`config.mk`:
```
export PLATFORM = asap7
export DESIGN_NAME = mem_arbiter
export DESIGN_NICKNAME = d
export VERILOG_FILES = /design/src/rtl/mem_arbiter.sv
export SDC_FILE = /design/constraint.sdc
export NUM_CORES = 1
export LEC_CHECK = 0
export ABC_CLOCK_PERIOD_IN_PS = 590
export BUFFER_PORTS_ARGS = -buffer_cell BUFx2_ASAP7_75t_R
export CAP_MARGIN = 0
export CORE_ASPECT_RATIO = 0.75
export CORE_MARGIN = 1
export CORE_UTILIZATION = 38
export CORNER = TC
export CTS_CLUSTER_SIZE = 20
export DETAILED_ROUTE_END_ITERATION = 6
export PLACE_DENSITY = 0.87
export SLEW_MARGIN = 40
export SYNTH_ARGS = -nofsm -noshare
export SYNTH_HDL_FRONTEND = slang
export SYNTH_SLANG_ARGS = --single-unit
```
`constraint.sdc`:
```
# times in ps, capacitances in fF
create_clock -name clk_i -period 590 [get_ports clk_i]
set_clock_uncertainty 5 [all_clocks]
set_input_delay 29.5 -clock clk_i [delete_from_list [all_inputs] [get_ports clk_i]]
set_output_delay 29.5 -clock clk_i [all_outputs]
set_load 5 [all_outputs]
```
`src/rtl/mem_arbiter.sv`:
```
// Memory arbiter for the instruction-fetch and load/store requesters. It grants one request per cycle and caps in-flight reads per requester.
// Fixed priority (D over IF) by default; define MEM_ARB_RR_EN for round-robin arbitration.

package params_pkg;
    localparam int ADDR_WIDTH = 32;
    localparam int DATA_WIDTH = 32;

    typedef enum logic [1:0] {
        BYTE = 2'd0,
        HALF = 2'd1,
        WORD = 2'd2
    } access_size_t;
endpackage

module mem_arbiter
    import params_pkg::*;
#(
    parameter int ADDR_WIDTH      = params_pkg::ADDR_WIDTH,
    parameter int DATA_WIDTH      = params_pkg::DATA_WIDTH,
    parameter int MAX_OUTSTANDING = 10
) (
    input  logic                  clk_i,
    input  logic                  rst_i,

    input  logic                  if_req_valid_i,
    output logic                  if_req_ready_o,
    input  logic [ADDR_WIDTH-1:0] if_addr_i,
    input  logic                  if_flush_i,
    output logic                  if_rsp_valid_o,
    output logic [DATA_WIDTH-1:0] if_rsp_data_o,

    input  logic                  d_req_valid_i,
    output logic                  d_req_ready_o,
    input  logic                  d_req_wr_i,
    input  logic [ADDR_WIDTH-1:0] d_addr_i,
    input  logic [DATA_WIDTH-1:0] d_wr_data_i,
    input  access_size_t          d_access_size_i,
    output logic                  d_rsp_valid_o,
    output logic [DATA_WIDTH-1:0] d_rsp_data_o,

    output logic                  mem_rd_req_valid_o,
    output logic                  mem_wr_req_valid_o,
    output logic                  mem_req_is_instr_o,
    output logic [ADDR_WIDTH-1:0] mem_address_o,
    output logic [DATA_WIDTH-1:0] mem_wr_data_o,
    output access_size_t          mem_access_size_o,

    input  logic                  mem_data_valid_i,
    input  logic                  mem_data_is_instr_i,
    input  logic [DATA_WIDTH-1:0] mem_data_i,

    output logic                  err_o
);

    localparam int              CNT_W   = $clog2(MAX_OUTSTANDING + 1);
    localparam logic [CNT_W-1:0] MAX_CNT = CNT_W'(MAX_OUTSTANDING);

    logic [CNT_W-1:0] r_if_inflight;
    logic [CNT_W-1:0] r_d_inflight;
    logic [CNT_W-1:0] r_drop_cnt;
    logic             r_last_grant;
    logic             r_err;

    logic w_if_elig;
    logic w_d_elig;
    logic w_grant_if;
    logic w_grant_d;
    logic w_if_issue;
    logic w_d_issue;
    logic w_if_rsp;
    logic w_d_rsp;
    logic w_if_dec;
    logic w_d_dec;
    logic w_drop_dec;
    logic w_err_set;

    // Writes never consume read credit, so a write is eligible even at the cap.
    assign w_if_elig = if_req_valid_i & (r_if_inflight < MAX_CNT) & ~if_flush_i;
    assign w_d_elig  = d_req_valid_i & (d_req_wr_i | (r_d_inflight < MAX_CNT));

    always_comb begin
        w_grant_if = 1'b0;
        w_grant_d  = 1'b0;
        if (rst_i) begin
`ifdef MEM_ARB_RR_EN
            if (w_if_elig && w_d_elig) begin
                w_grant_if = r_last_grant;
                w_grant_d  = ~r_last_grant;
            end else begin
                w_grant_if = w_if_elig;
                w_grant_d  = w_d_elig;
            end
`else
            w_grant_d  = w_d_elig;
            w_grant_if = w_if_elig & ~w_d_elig;
`endif
        end
    end

    assign w_if_issue = w_grant_if;
    assign w_d_issue  = w_grant_d & ~d_req_wr_i;

    assign if_req_ready_o = w_grant_if;
    assign d_req_ready_o  = w_grant_d;

    always_comb begin
        mem_rd_req_valid_o = w_if_issue | w_d_issue;
        mem_wr_req_valid_o = w_grant_d & d_req_wr_i;
        mem_req_is_instr_o = w_grant_if;
        mem_wr_data_o      = d_wr_data_i;
        mem_address_o      = d_addr_i;
        mem_access_size_o  = d_access_size_i;
        if (w_grant_if) begin
            mem_address_o     = if_addr_i;
            mem_access_size_o = WORD;
        end
    end

    // A response only retires a read when its requester actually has one outstanding.
    assign w_if_rsp   = mem_data_valid_i & mem_data_is_instr_i;
    assign w_d_rsp    = mem_data_valid_i & ~mem_data_is_instr_i;
    assign w_if_dec   = w_if_rsp & (r_if_inflight != '0);
    assign w_d_dec    = w_d_rsp & (r_d_inflight != '0);
    assign w_drop_dec = w_if_dec & (r_drop_cnt != '0);
    assign w_err_set  = (w_if_rsp & (r_if_inflight == '0)) | (w_d_rsp & (r_d_inflight == '0));

    assign if_rsp_valid_o = rst_i & w_if_dec & ~w_drop_dec & ~if_flush_i;
    assign d_rsp_valid_o  = rst_i & w_d_dec;
    assign if_rsp_data_o  = mem_data_i;
    assign d_rsp_data_o   = mem_data_i;
    assign err_o          = r_err;

    always_ff @(posedge clk_i or negedge rst_i) begin
        if (!rst_i) begin
            r_if_inflight <= '0;
            r_d_inflight  <= '0;
            r_drop_cnt    <= '0;
            r_last_grant  <= 1'b1;
            r_err         <= 1'b0;
        end else begin
            r_if_inflight <= r_if_inflight + CNT_W'(w_if_issue) - CNT_W'(w_if_dec);
            r_d_inflight  <= r_d_inflight + CNT_W'(w_d_issue) - CNT_W'(w_d_dec);

            // Every fetch still in flight after this cycle's response becomes stale.
            if (if_flush_i) begin
                r_drop_cnt <= r_if_inflight - CNT_W'(w_if_dec);
            end else if (w_drop_dec) begin
                r_drop_cnt <= r_drop_cnt - CNT_W'(1);
            end

            if (w_grant_if) begin
                r_last_grant <= 1'b0;
            end else if (w_grant_d) begin
                r_last_grant <= 1'b1;
            end

            if (w_err_set) begin
                r_err <= 1'b1;
            end
        end
    end

endmodule
```
==> flow_summary.ini, run 1 <==
[run_status]
status = complete, no violations

[floorplan]
die_h_um = 9.34
core_area_sq_um = 68.2
start_util = 0.400
dieArea_sq_um = 110
rows = 26
boundaryPins = 276
die_w_um = 11.8

[timing]
worst_slew_pin_slew_ps = 143
fmax_mhz = 2260
post-route-period-util = 0.750
finalHoldViolCount = 0
final_max_slew_viol_count = 0
whs_ps = 0.335
slew_headroom = 0.553
fin_tns_setup_ps = 0
rsz0062_at_grt = false
period_minus_slack_ps = 443
setup_viol = 0

[critical_path]
cp.required_ps = 556
end_kind = primary output
cp_cell_sequence = AO21x1 > AND4x2 > NAND2x2 > AND2x2 > BUFx2
cpPeakStageDelay_ps = 89
cp_data_arrival_time_ps = 408
cp_max_fo = 36
rr_worst_depth = 7
reg2reg_slack_ps = 150
worstSetupPathType = flop to primary output
slowest_stage = DFFASRHQNx1
worst_setup_path_start_kind = flop
reg2reg_to = r_if_inflight[2]$_DFF_PN0_
r2r-start = r_if_inflight[1]$_DFF_PN0_

[final_layout]
num_antenna_cells = 0
area_growth_pct = 9.29
nNetsFinal = 431
ff_latch_area_sq_um = 4.93
final_core_util = 0.437
drive_gt1_frac = 0.503
multi_input_area_sq_um = 13.3
fill_cells = 367

[synthesis]
syn_avg_cell_area_sq_um = 0.103
yosysWarnings = 1
synth_area_sq_um = 27.3
syn_inst = 266
synth-seq-area-share = 0.181
synth_cell_type_count = 37
ys_ff_latch = 13

[global_routing]
grt_pass1_vias = 2238
grt_max_degree = 37
overflow = 0
grt_pass1_wl_mm = 1.12
grt_use_total = 0.0803

[clock_tree]
clkTransAtPathRegs_ps = 25
cts_buffers = 3
postCtsSetupRepairBufs = 0
cts_hold_buffers = 1
ctsResizeCount = 0
cts.path.max_buffers = 2
insertion_delay_ps = 42
cts_num_sinks = 13
cts_root_buffer = BUFx2
cts_tree = done
ctsHtreeMaxLevel = 1

[flow_run]
drv_cap = 0

[routing]
drc = 0
avgRoutedWirePerCell_um = 2.24
routed_wl_um = 765
drt_iter0_drc = 72
routed_via_density = 6.75
vias = 2309
firstDrtPassIters = 4
ant_nets = 0

[min_path]
hp-class = input port to asynchronous set/reset pin

[pwr]
ir_drop_uv = 1350
leakagePower_nw = 22.3
powerDensity_nw_per_um2 = 6170

[placement]
numPortBuffers = 115
gp_congestion = 0.548
place_hpwl_um = 655
==> layer usage <==
| layer | track usage | wire length [um] | vias up | part of all wire |
|---|---|---|---|---|
| M5 | 0.0841 | 143 | 39 | 0.19 |
| M2 | 0.130 | 193 | 1038 | 0.25 |
| M3 | 0.127 | 267 | 193 | 0.35 |
| M4 | 0.0520 | 132 | 208 | 0.17 |
| M7 | 0 | 9 | - | 0.012 |
| M6 | 0.0227 | 18 | 4 | 0.024 |
| M1 | - | - | 827 | - |
==> kinds of logic after synthesis <==
kind of cell | count (synthesis) | share of synthesized area
XOR/XNOR | 8 | 0.0481
adder cells (fa/ha/maj) | 2 | 0.0150
AO/OA/AOI/OAI | 51 | 0.185
other | 1 | 0.00160
flip-flops | 13 | 0.181
buffers and inverters | 123 | 0.329
AND/OR/NAND/NOR | 68 | 0.240
==> stage by stage <==
step                      instances  setup slack (ps)  instance area (sq um)  total power, mW
after floorplan                 278               270                   27.8            0.177
final                           342               147                   29.8            0.184
after global placement          337               159                   29.5            0.167
after CTS                       342               148                   29.8            0.184
after global routing            342               135                   29.8            0.190
after detailed placement        337               149                   29.5            0.169
==> sequential cells by signal, summed over array words and instances, names as in the netlist <==
register / cells
r_drop_cnt: 4
r_d_inflight: 4
err_o: 1
r_if_inflight: 4
==> worst max-delay path, delay by kind of cell, from the launching register on <==
kind	cells	cell delay, ps
AND/OR/NAND/NOR	3	203
flip-flops	1	89
buffers and inverters	1	28
AO/OA/AOI/OAI	1	27
==> synthesized netlist by cell type, drive strengths merged <==
cell type | instances | area [sq um]
OAI21 | 1 | 0.117
DFFASRHQN | 13 | 4.93
TIEHI | 1 | 0.0437
OR3 | 3 | 0.262
OAI22 | 1 | 0.146
BUF | 109 | 8.34
OA21 | 2 | 0.204
NAND3 | 3 | 0.481
OA211 | 2 | 0.233
XNOR2 | 6 | 0.991
AO21 | 38 | 3.34
AND2 | 5 | 0.437
AOI211 | 1 | 0.175
OR4 | 2 | 0.204
OA221 | 1 | 0.233
NAND2 | 5 | 0.496
AND3 | 33 | 2.89
FA | 2 | 0.408
AND5 | 2 | 0.233
INV | 14 | 0.642
AND4 | 7 | 0.729
XOR2 | 2 | 0.321
AO221 | 1 | 0.146
NOR3 | 1 | 0.160
NOR2 | 4 | 0.408
AOI21 | 2 | 0.233
OR2 | 3 | 0.262
AO32 | 2 | 0.233
==> how the worst max path moves through the flow <==
| stage | start | to | slack, ps |
|---|---|---|---|
| after floorplan | r_if_inflight[2]$_DFF_PN0_ | r_if_inflight[2]$_DFF_PN0_ | 270 |
| final | r_if_inflight[1]$_DFF_PN0_ | mem_access_size_o[0] | 147 |
| after CTS | r_if_inflight[1]$_DFF_PN0_ | r_if_inflight[2]$_DFF_PN0_ | 148 |
| after global routing | r_if_inflight[1]$_DFF_PN0_ | mem_access_size_o[0] | 135 |
| after global placement | r_if_inflight[1]$_DFF_PN0_ | r_if_inflight[2]$_DFF_PN0_ | 159 |
| after detailed placement | r_if_inflight[1]$_DFF_PN0_ | r_if_inflight[2]$_DFF_PN0_ | 149 |
==> power breakdown <==
group          switching, mW  leakage (nW)  internal [mW]  total [mW]
clock network        0.00872         0.273        0.00689      0.0156
logic                 0.0578          19.8         0.0534       0.111
registers             0.0159          2.29         0.0412      0.0571
total                 0.0824          22.3          0.102       0.184
==> layout make-up <==
| type | count | area share |
|---|---|---|
| Timing Repair Buffer | 117 | 0.286 |
| Clock buffer | 4 | 0.00978 |
| Tie cell | 13 | 0.0191 |
| Inverter | 14 | 0.0215 |
| Sequential cell | 13 | 0.165 |
| Multi-Input combinational cell | 129 | 0.447 |
| Tap cell | 52 | 0.0508 |
==> layout by cell type (no fill, tap or decap), types with 4 or more instances in the layout <==
cell type / instances
INVx1: 12
DFFASRHQNx1: 13
BUFx2: 120
AND3x1: 33
AND2x2: 5
AND4x1: 6
TIEHIx1: 13
NAND2x1: 4
XNOR2x2: 4
AO21x1: 37
No activity file was read; power rests on OpenSTA's default activity.
==> run 2: changes to the inputs <==
--- a/config.mk
+++ b/config.mk
@@ -5,16 +5,16 @@
 export SDC_FILE = /design/constraint.sdc
 export NUM_CORES = 1
 export LEC_CHECK = 0
-export ABC_CLOCK_PERIOD_IN_PS = 590
+export ABC_CLOCK_PERIOD_IN_PS = 390
 export BUFFER_PORTS_ARGS = -buffer_cell BUFx2_ASAP7_75t_R
 export CAP_MARGIN = 0
 export CORE_ASPECT_RATIO = 0.75
 export CORE_MARGIN = 1
-export CORE_UTILIZATION = 38
+export CORE_UTILIZATION = 31
 export CORNER = TC
 export CTS_CLUSTER_SIZE = 20
 export DETAILED_ROUTE_END_ITERATION = 6
-export PLACE_DENSITY = 0.87
+export PLACE_DENSITY = 0.76
 export SLEW_MARGIN = 40
 export SYNTH_ARGS = -nofsm -noshare
 export SYNTH_HDL_FRONTEND = slang
==> constraint.sdc (replaced) <==
# times in ps, capacitances in fF
create_clock -name clk_i -period 390 [get_ports clk_i]
set_clock_uncertainty 5 [all_clocks]
set_input_delay 19.5 -clock clk_i [delete_from_list [all_inputs] [get_ports clk_i]]
set_output_delay 19.5 -clock clk_i [all_outputs]
set_load 5 [all_outputs]
==> run 2 against run 1 <==
- die area up 18%
- first-iteration DRC count fell by 44%
- combinational power increased by 57%
- critical path depth increased by 2
- clock power is 140% higher
- cell count increased by 3.5%
- wire length fell by 5.4%
- sequential power increased by 47%
- global-route usage decreased by 1.8 points
- via count up 1.6%
- critical endpoint is now mem_address_o[5]
- largest power group unchanged
==> flow_summary.ini, run 2 (synthesized netlist as in run 1, its figures left out) <==
[critical_path]
r2r-start = r_if_inflight[2]$_DFF_PN0_
cpLargestDelayFamily = buffers and inverters
worstSetupPathType = flop to primary output
cp-startpoint = r_if_inflight[1]$_DFF_PN0_
critPathBufInv = 3
worst_setup_path_start_kind = flop
cp_max_fo = 34
slowest_stage = DFFASRHQNx1
end_kind = primary output
cp.required_ps = 366
cp_cell_sequence = BUFx3 > AO21x1 > AND4x2 > BUFx3 > AND3x1 > AO21x1 > BUFx2
cp_data_arrival_time_ps = 342
cpPeakStageDelay_ps = 61

[routing]
drt_iter0_drc = 40
drc = 0
firstDrtPassIters = 3
routed_via_density = 6.62
ant_nets = 0
vias = 2345
avgRoutedWirePerCell_um = 2.05
routed_wl_um = 724

[min_path]
hp-class = input port to flop
min_from = if_flush_i

[final_layout]
mostFrequentLayoutCells = 119 x BUFx2, 37 x AO21x1, 33 x AND3x1, 13 x DFFASRHQNx1, 13 x TIEHIx1
num_antenna_cells = 0
fill_cells = 404
area_growth_pct = 12.5
nNetsFinal = 437
top_regs = r_d_inflight x4, r_drop_cnt x4, r_if_inflight x4
layout_commonest_cell = BUFx2
final_core_util = 0.363
multi_input_area_sq_um = 13.3
drive_gt1_frac = 0.514
ff_latch_area_sq_um = 4.93

[flow_run]
drv_cap = 0

[floorplan]
die_w_um = 12.8
dieArea_sq_um = 130
boundaryPins = 276
die_h_um = 10.1
rows = 29
core_area_sq_um = 84.6
start_util = 0.323

[clock_tree]
clkTransAtPathRegs_ps = 18
postCtsSetupRepairBufs = 0
cts.path.max_buffers = 2
ctsHtreeMaxLevel = 1
cts_num_sinks = 13
ctsResizeCount = 0
cts_tree = done
cts_hold_buffers = 4
cts_buffers = 3
insertion_delay_ps = 49
cts_root_buffer = BUFx4

[pwr]
clkPwrFrac = 0.128
combPwrFrac = 0.589
powerDensity_nw_per_um2 = 9640
power_mw = 0.296
switchingPower_mw = 0.125
ir_drop_uv = 2110
seq_power_share = 0.283
swShare = 0.424
p_int_mw = 0.170
leakagePower_nw = 23.4

[timing]
rsz0062_at_grt = false
worst_slew_pin_slew_ps = 107
fin_tns_setup_ps = 0
setup_viol = 0
period_minus_slack_ps = 367
final_max_slew_viol_count = 0
fmax_mhz = 2730
finalHoldViolCount = 0
slew_headroom = 0.665
post-route-period-util = 0.940

[placement]
gp_congestion = 0.539
numPortBuffers = 115
place_hpwl_um = 581

[run_status]
status = complete, no violations

[global_routing]
grt_max_degree = 36
overflow = 0
grt_pass1_wl_mm = 1.05
grt_use_total = 0.0627
grt_pass1_vias = 2138
[run 2: changes by cell type in the layout (fill, tap and decap cells not counted), sizes merged]
cell / before / now
BUF: 121 / 127
[run 2: area by class of cell]
class / instances / share of cell area
clock buffer: 4 / 0.0166
inverter: 14 / 0.0209
multi-input combinational: 129 / 0.434
sequential: 13 / 0.160
tap: 58 / 0.0551
tie: 13 / 0.0185
timing repair buffer: 123 / 0.294
[run 2: worst min-delay path: stages]
cell and delay, ps:
BUFx2 13, BUFx2 28, AOI21x1 14
[run 2: per-layer routing]
layer | routed length, um | part of all wire | track usage | up-vias
M1 | - | - | - | 840
M6 | 42 | 0.058 | 0.0396 | 4
M5 | 85 | 0.12 | 0.0293 | 65
M3 | 246 | 0.34 | 0.0957 | 199
M2 | 233 | 0.32 | 0.134 | 1069
M7 | 0 | 0 | 0 | -
M4 | 115 | 0.16 | 0.0292 | 168
[run 2: power by group through the flow]
stage / combinational [mW] / clock, mW / sequential [mW]
after global routing: 0.182 / 0.0398 / 0.0852
after CTS: 0.176 / 0.0384 / 0.0835
after detailed placement: 0.174 / 0 / 0.0846
after global placement: 0.173 / 0 / 0.0836
final: 0.174 / 0.0379 / 0.0838
after floorplan: 0.187 / 0 / 0.0813
[run 2: final timing paths]
path                                                    to  slack (ps)  cells past startpoint
max in group asynchronous        r_drop_cnt[1]$_DFFE_PN0P_         350                      3
worst max register to register  r_if_inflight[2]$_DFF_PN0_          43                      7
worst min-delay path             r_drop_cnt[0]$_DFFE_PN0P_           7                      3
worst max-delay path                      mem_address_o[5]          23                      7
min in group asynchronous        r_d_inflight[1]$_DFF_PN0_           8                      3
worst min register to register   r_d_inflight[3]$_DFF_PN0_          60                      1
[run 2: stage by stage]
stage	cells	cell area, sq um	setup WS (ps)	hold WS [ps]
finish	354	30.7	23.4	7.00
global route	354	30.7	12.2	8.98
CTS	354	30.7	25.2	7.25
detailed placement	346	29.9	44.8	25.7
global placement	346	29.9	51.2	24.9
floorplan	278	27.8	70.5	-6.66
==> run 3: changes to the inputs <==
--- a/config.mk
+++ b/config.mk
@@ -14,7 +14,7 @@
 export CORNER = TC
 export CTS_CLUSTER_SIZE = 20
 export DETAILED_ROUTE_END_ITERATION = 6
-export PLACE_DENSITY = 0.76
+export PLACE_DENSITY = 0.86
 export SLEW_MARGIN = 40
 export SYNTH_ARGS = -nofsm -noshare
 export SYNTH_HDL_FRONTEND = slang
==> run 3 against run 2 <==
- register-to-register slack better by 30 ps
- total power decreased by 2.3%
- largest power group unchanged
- sequential power fell by 0.5%
- critical path type unchanged
- hold slack better by 2.1 ps
- count of clock-buffer cells in the layout unchanged
- critical path depth unchanged
- first-iteration DRC count is 20% higher
==> flow_summary.ini, run 3 (synthesized netlist as in run 1, its figures left out) <==
[timing]
post-route-period-util = 0.930
final_max_slew_viol_count = 0
fmax_mhz = 2760
slew_headroom = 0.716
worst_slew_pin_slew_ps = 90.8
period_minus_slack_ps = 363
setup_viol = 0
rsz0062_at_grt = false
finalHoldViolCount = 0
fin_tns_setup_ps = 0

[final_layout]
nNetsFinal = 438
area_growth_pct = 12.3
top_regs = r_d_inflight x4, r_drop_cnt x4, r_if_inflight x4
drive_gt1_frac = 0.515
final_core_util = 0.363
final_cells = 355
layout_commonest_cell = BUFx2
mostFrequentLayoutCells = 120 x BUFx2, 37 x AO21x1, 33 x AND3x1, 13 x DFFASRHQNx1, 13 x TIEHIx1
ff_latch_area_sq_um = 4.93
multi_input_area_sq_um = 13.3
num_antenna_cells = 0
fill_cells = 405

[pwr]
leakagePower_nw = 23.3
ir_drop_uv = 2800
powerDensity_nw_per_um2 = 9430
power_mw = 0.289

[global_routing]
grt_max_degree = 36
grt_pass1_vias = 2331
grt_use_total = 0.0690
grt_pass1_wl_mm = 1.15
overflow = 0

[routing]
routed_via_density = 6.83
firstDrtPassIters = 3
drt_iter0_drc = 48
drc = 0
avgRoutedWirePerCell_um = 2.23
ant_nets = 0
routed_wl_um = 790
vias = 2426

[critical_path]
cp_max_fo = 34
cpPeakStageDelay_ps = 60
cp_data_arrival_time_ps = 338
worstSetupPathType = flop to primary output
reg2reg_slack_ps = 73
worst_setup_path_start_kind = flop
end_kind = primary output
cp_cell_sequence = BUFx3 > AO21x1 > AND4x2 > BUFx3 > AND3x1 > AO21x1 > BUFx2
slowest_stage = DFFASRHQNx1
cp.required_ps = 366

[clock_tree]
ctsResizeCount = 0
cts_root_buffer = BUFx4
clkTransAtPathRegs_ps = 17
cts_num_sinks = 13
cts_buffers = 3
ctsHtreeMaxLevel = 1
insertion_delay_ps = 48
cts.path.max_buffers = 2
cts_tree = done

[floorplan]
die_w_um = 12.8
core_area_sq_um = 84.6
dieArea_sq_um = 130
start_util = 0.323
boundaryPins = 276
rows = 29
die_h_um = 10.1

[placement]
numPortBuffers = 115
dpl.cell_count = 347
gp_congestion = 0.519
place_hpwl_um = 651

[min_path]
hp-class = input port to flop

[flow_run]
drv_cap = 0

[run_status]
status = complete, no violations
## run 3: cell count changes in the layout (fill, tap and decap cells not counted)
cell and delta:
BUFx3 +1, BUFx2 +1, BUFx10 -1
## run 3: per-stage QoR
stage / area, sq um / hold slack (ps) / setup WS, ps
final: 30.7 / 9.12 / 27.4
after global routing: 30.7 / 9.93 / 17.3
after CTS: 30.7 / 9.44 / 29.6
after detailed placement: 30.0 / 24.3 / 74.6
after global placement: 30.0 / 24.2 / 83.7
after floorplan: 27.8 / -6.66 / 70.5
## run 3: power breakdown
group	leakage (nW)	switching [mW]	internal, mW
combinational	20.6	0.0924	0.0849
clock	0.426	0.0120	0.0163
sequential	2.29	0.0207	0.0626
total	23.3	0.125	0.164
## run 3: timing repair
item                      in CTS  in global routing
hold endpoints to repair      15                  0
setup buffers                  0                  0
hold buffers                   4                  0
## run 3: final timing paths
path,startpoint,endpoint,cells after the start
worst max-delay path,r_if_inflight[1]$_DFF_PN0_,mem_address_o[9],7
worst min-delay path,if_flush_i,r_drop_cnt[0]$_DFFE_PN0P_,3
worst max register to register,r_if_inflight[2]$_DFF_PN0_,r_if_inflight[2]$_DFF_PN0_,7
worst min register to register,r_d_inflight[3]$_DFF_PN0_,r_d_inflight[3]$_DFF_PN0_,1
max in group asynchronous,rst_i,r_drop_cnt[0]$_DFFE_PN0P_,3
min in group asynchronous,rst_i,r_d_inflight[1]$_DFF_PN0_,3
## run 3: final cells by class
| type | count | share of cell area |
|---|---|---|
| Inverter | 14 | 0.0209 |
| Multi-Input combinational cell | 129 | 0.435 |
| Tie cell | 13 | 0.0185 |
| Timing Repair Buffer | 124 | 0.297 |
| Clock buffer | 4 | 0.0124 |
| Tap cell | 58 | 0.0552 |
| Sequential cell | 13 | 0.161 |
## run 3: worst max-delay path: cells and delay by family (launching register included)
family	cells	cell delay, ps
AND/OR/NAND/NOR	2	76
flip-flops	1	60
buffers and inverters	3	102
AO/OA/AOI/OAI	2	37
## run 3: routing by layer
metal / global-route usage / routed length, um / up-vias
M1: - / - / 842
M2: 0.133 / 235 / 1137
M3: 0.109 / 272 / 200
M4: 0.0255 / 101 / 180
M5: 0.0504 / 134 / 67
M6: 0.0446 / 46 / 0
M7: 0 / 0 / -
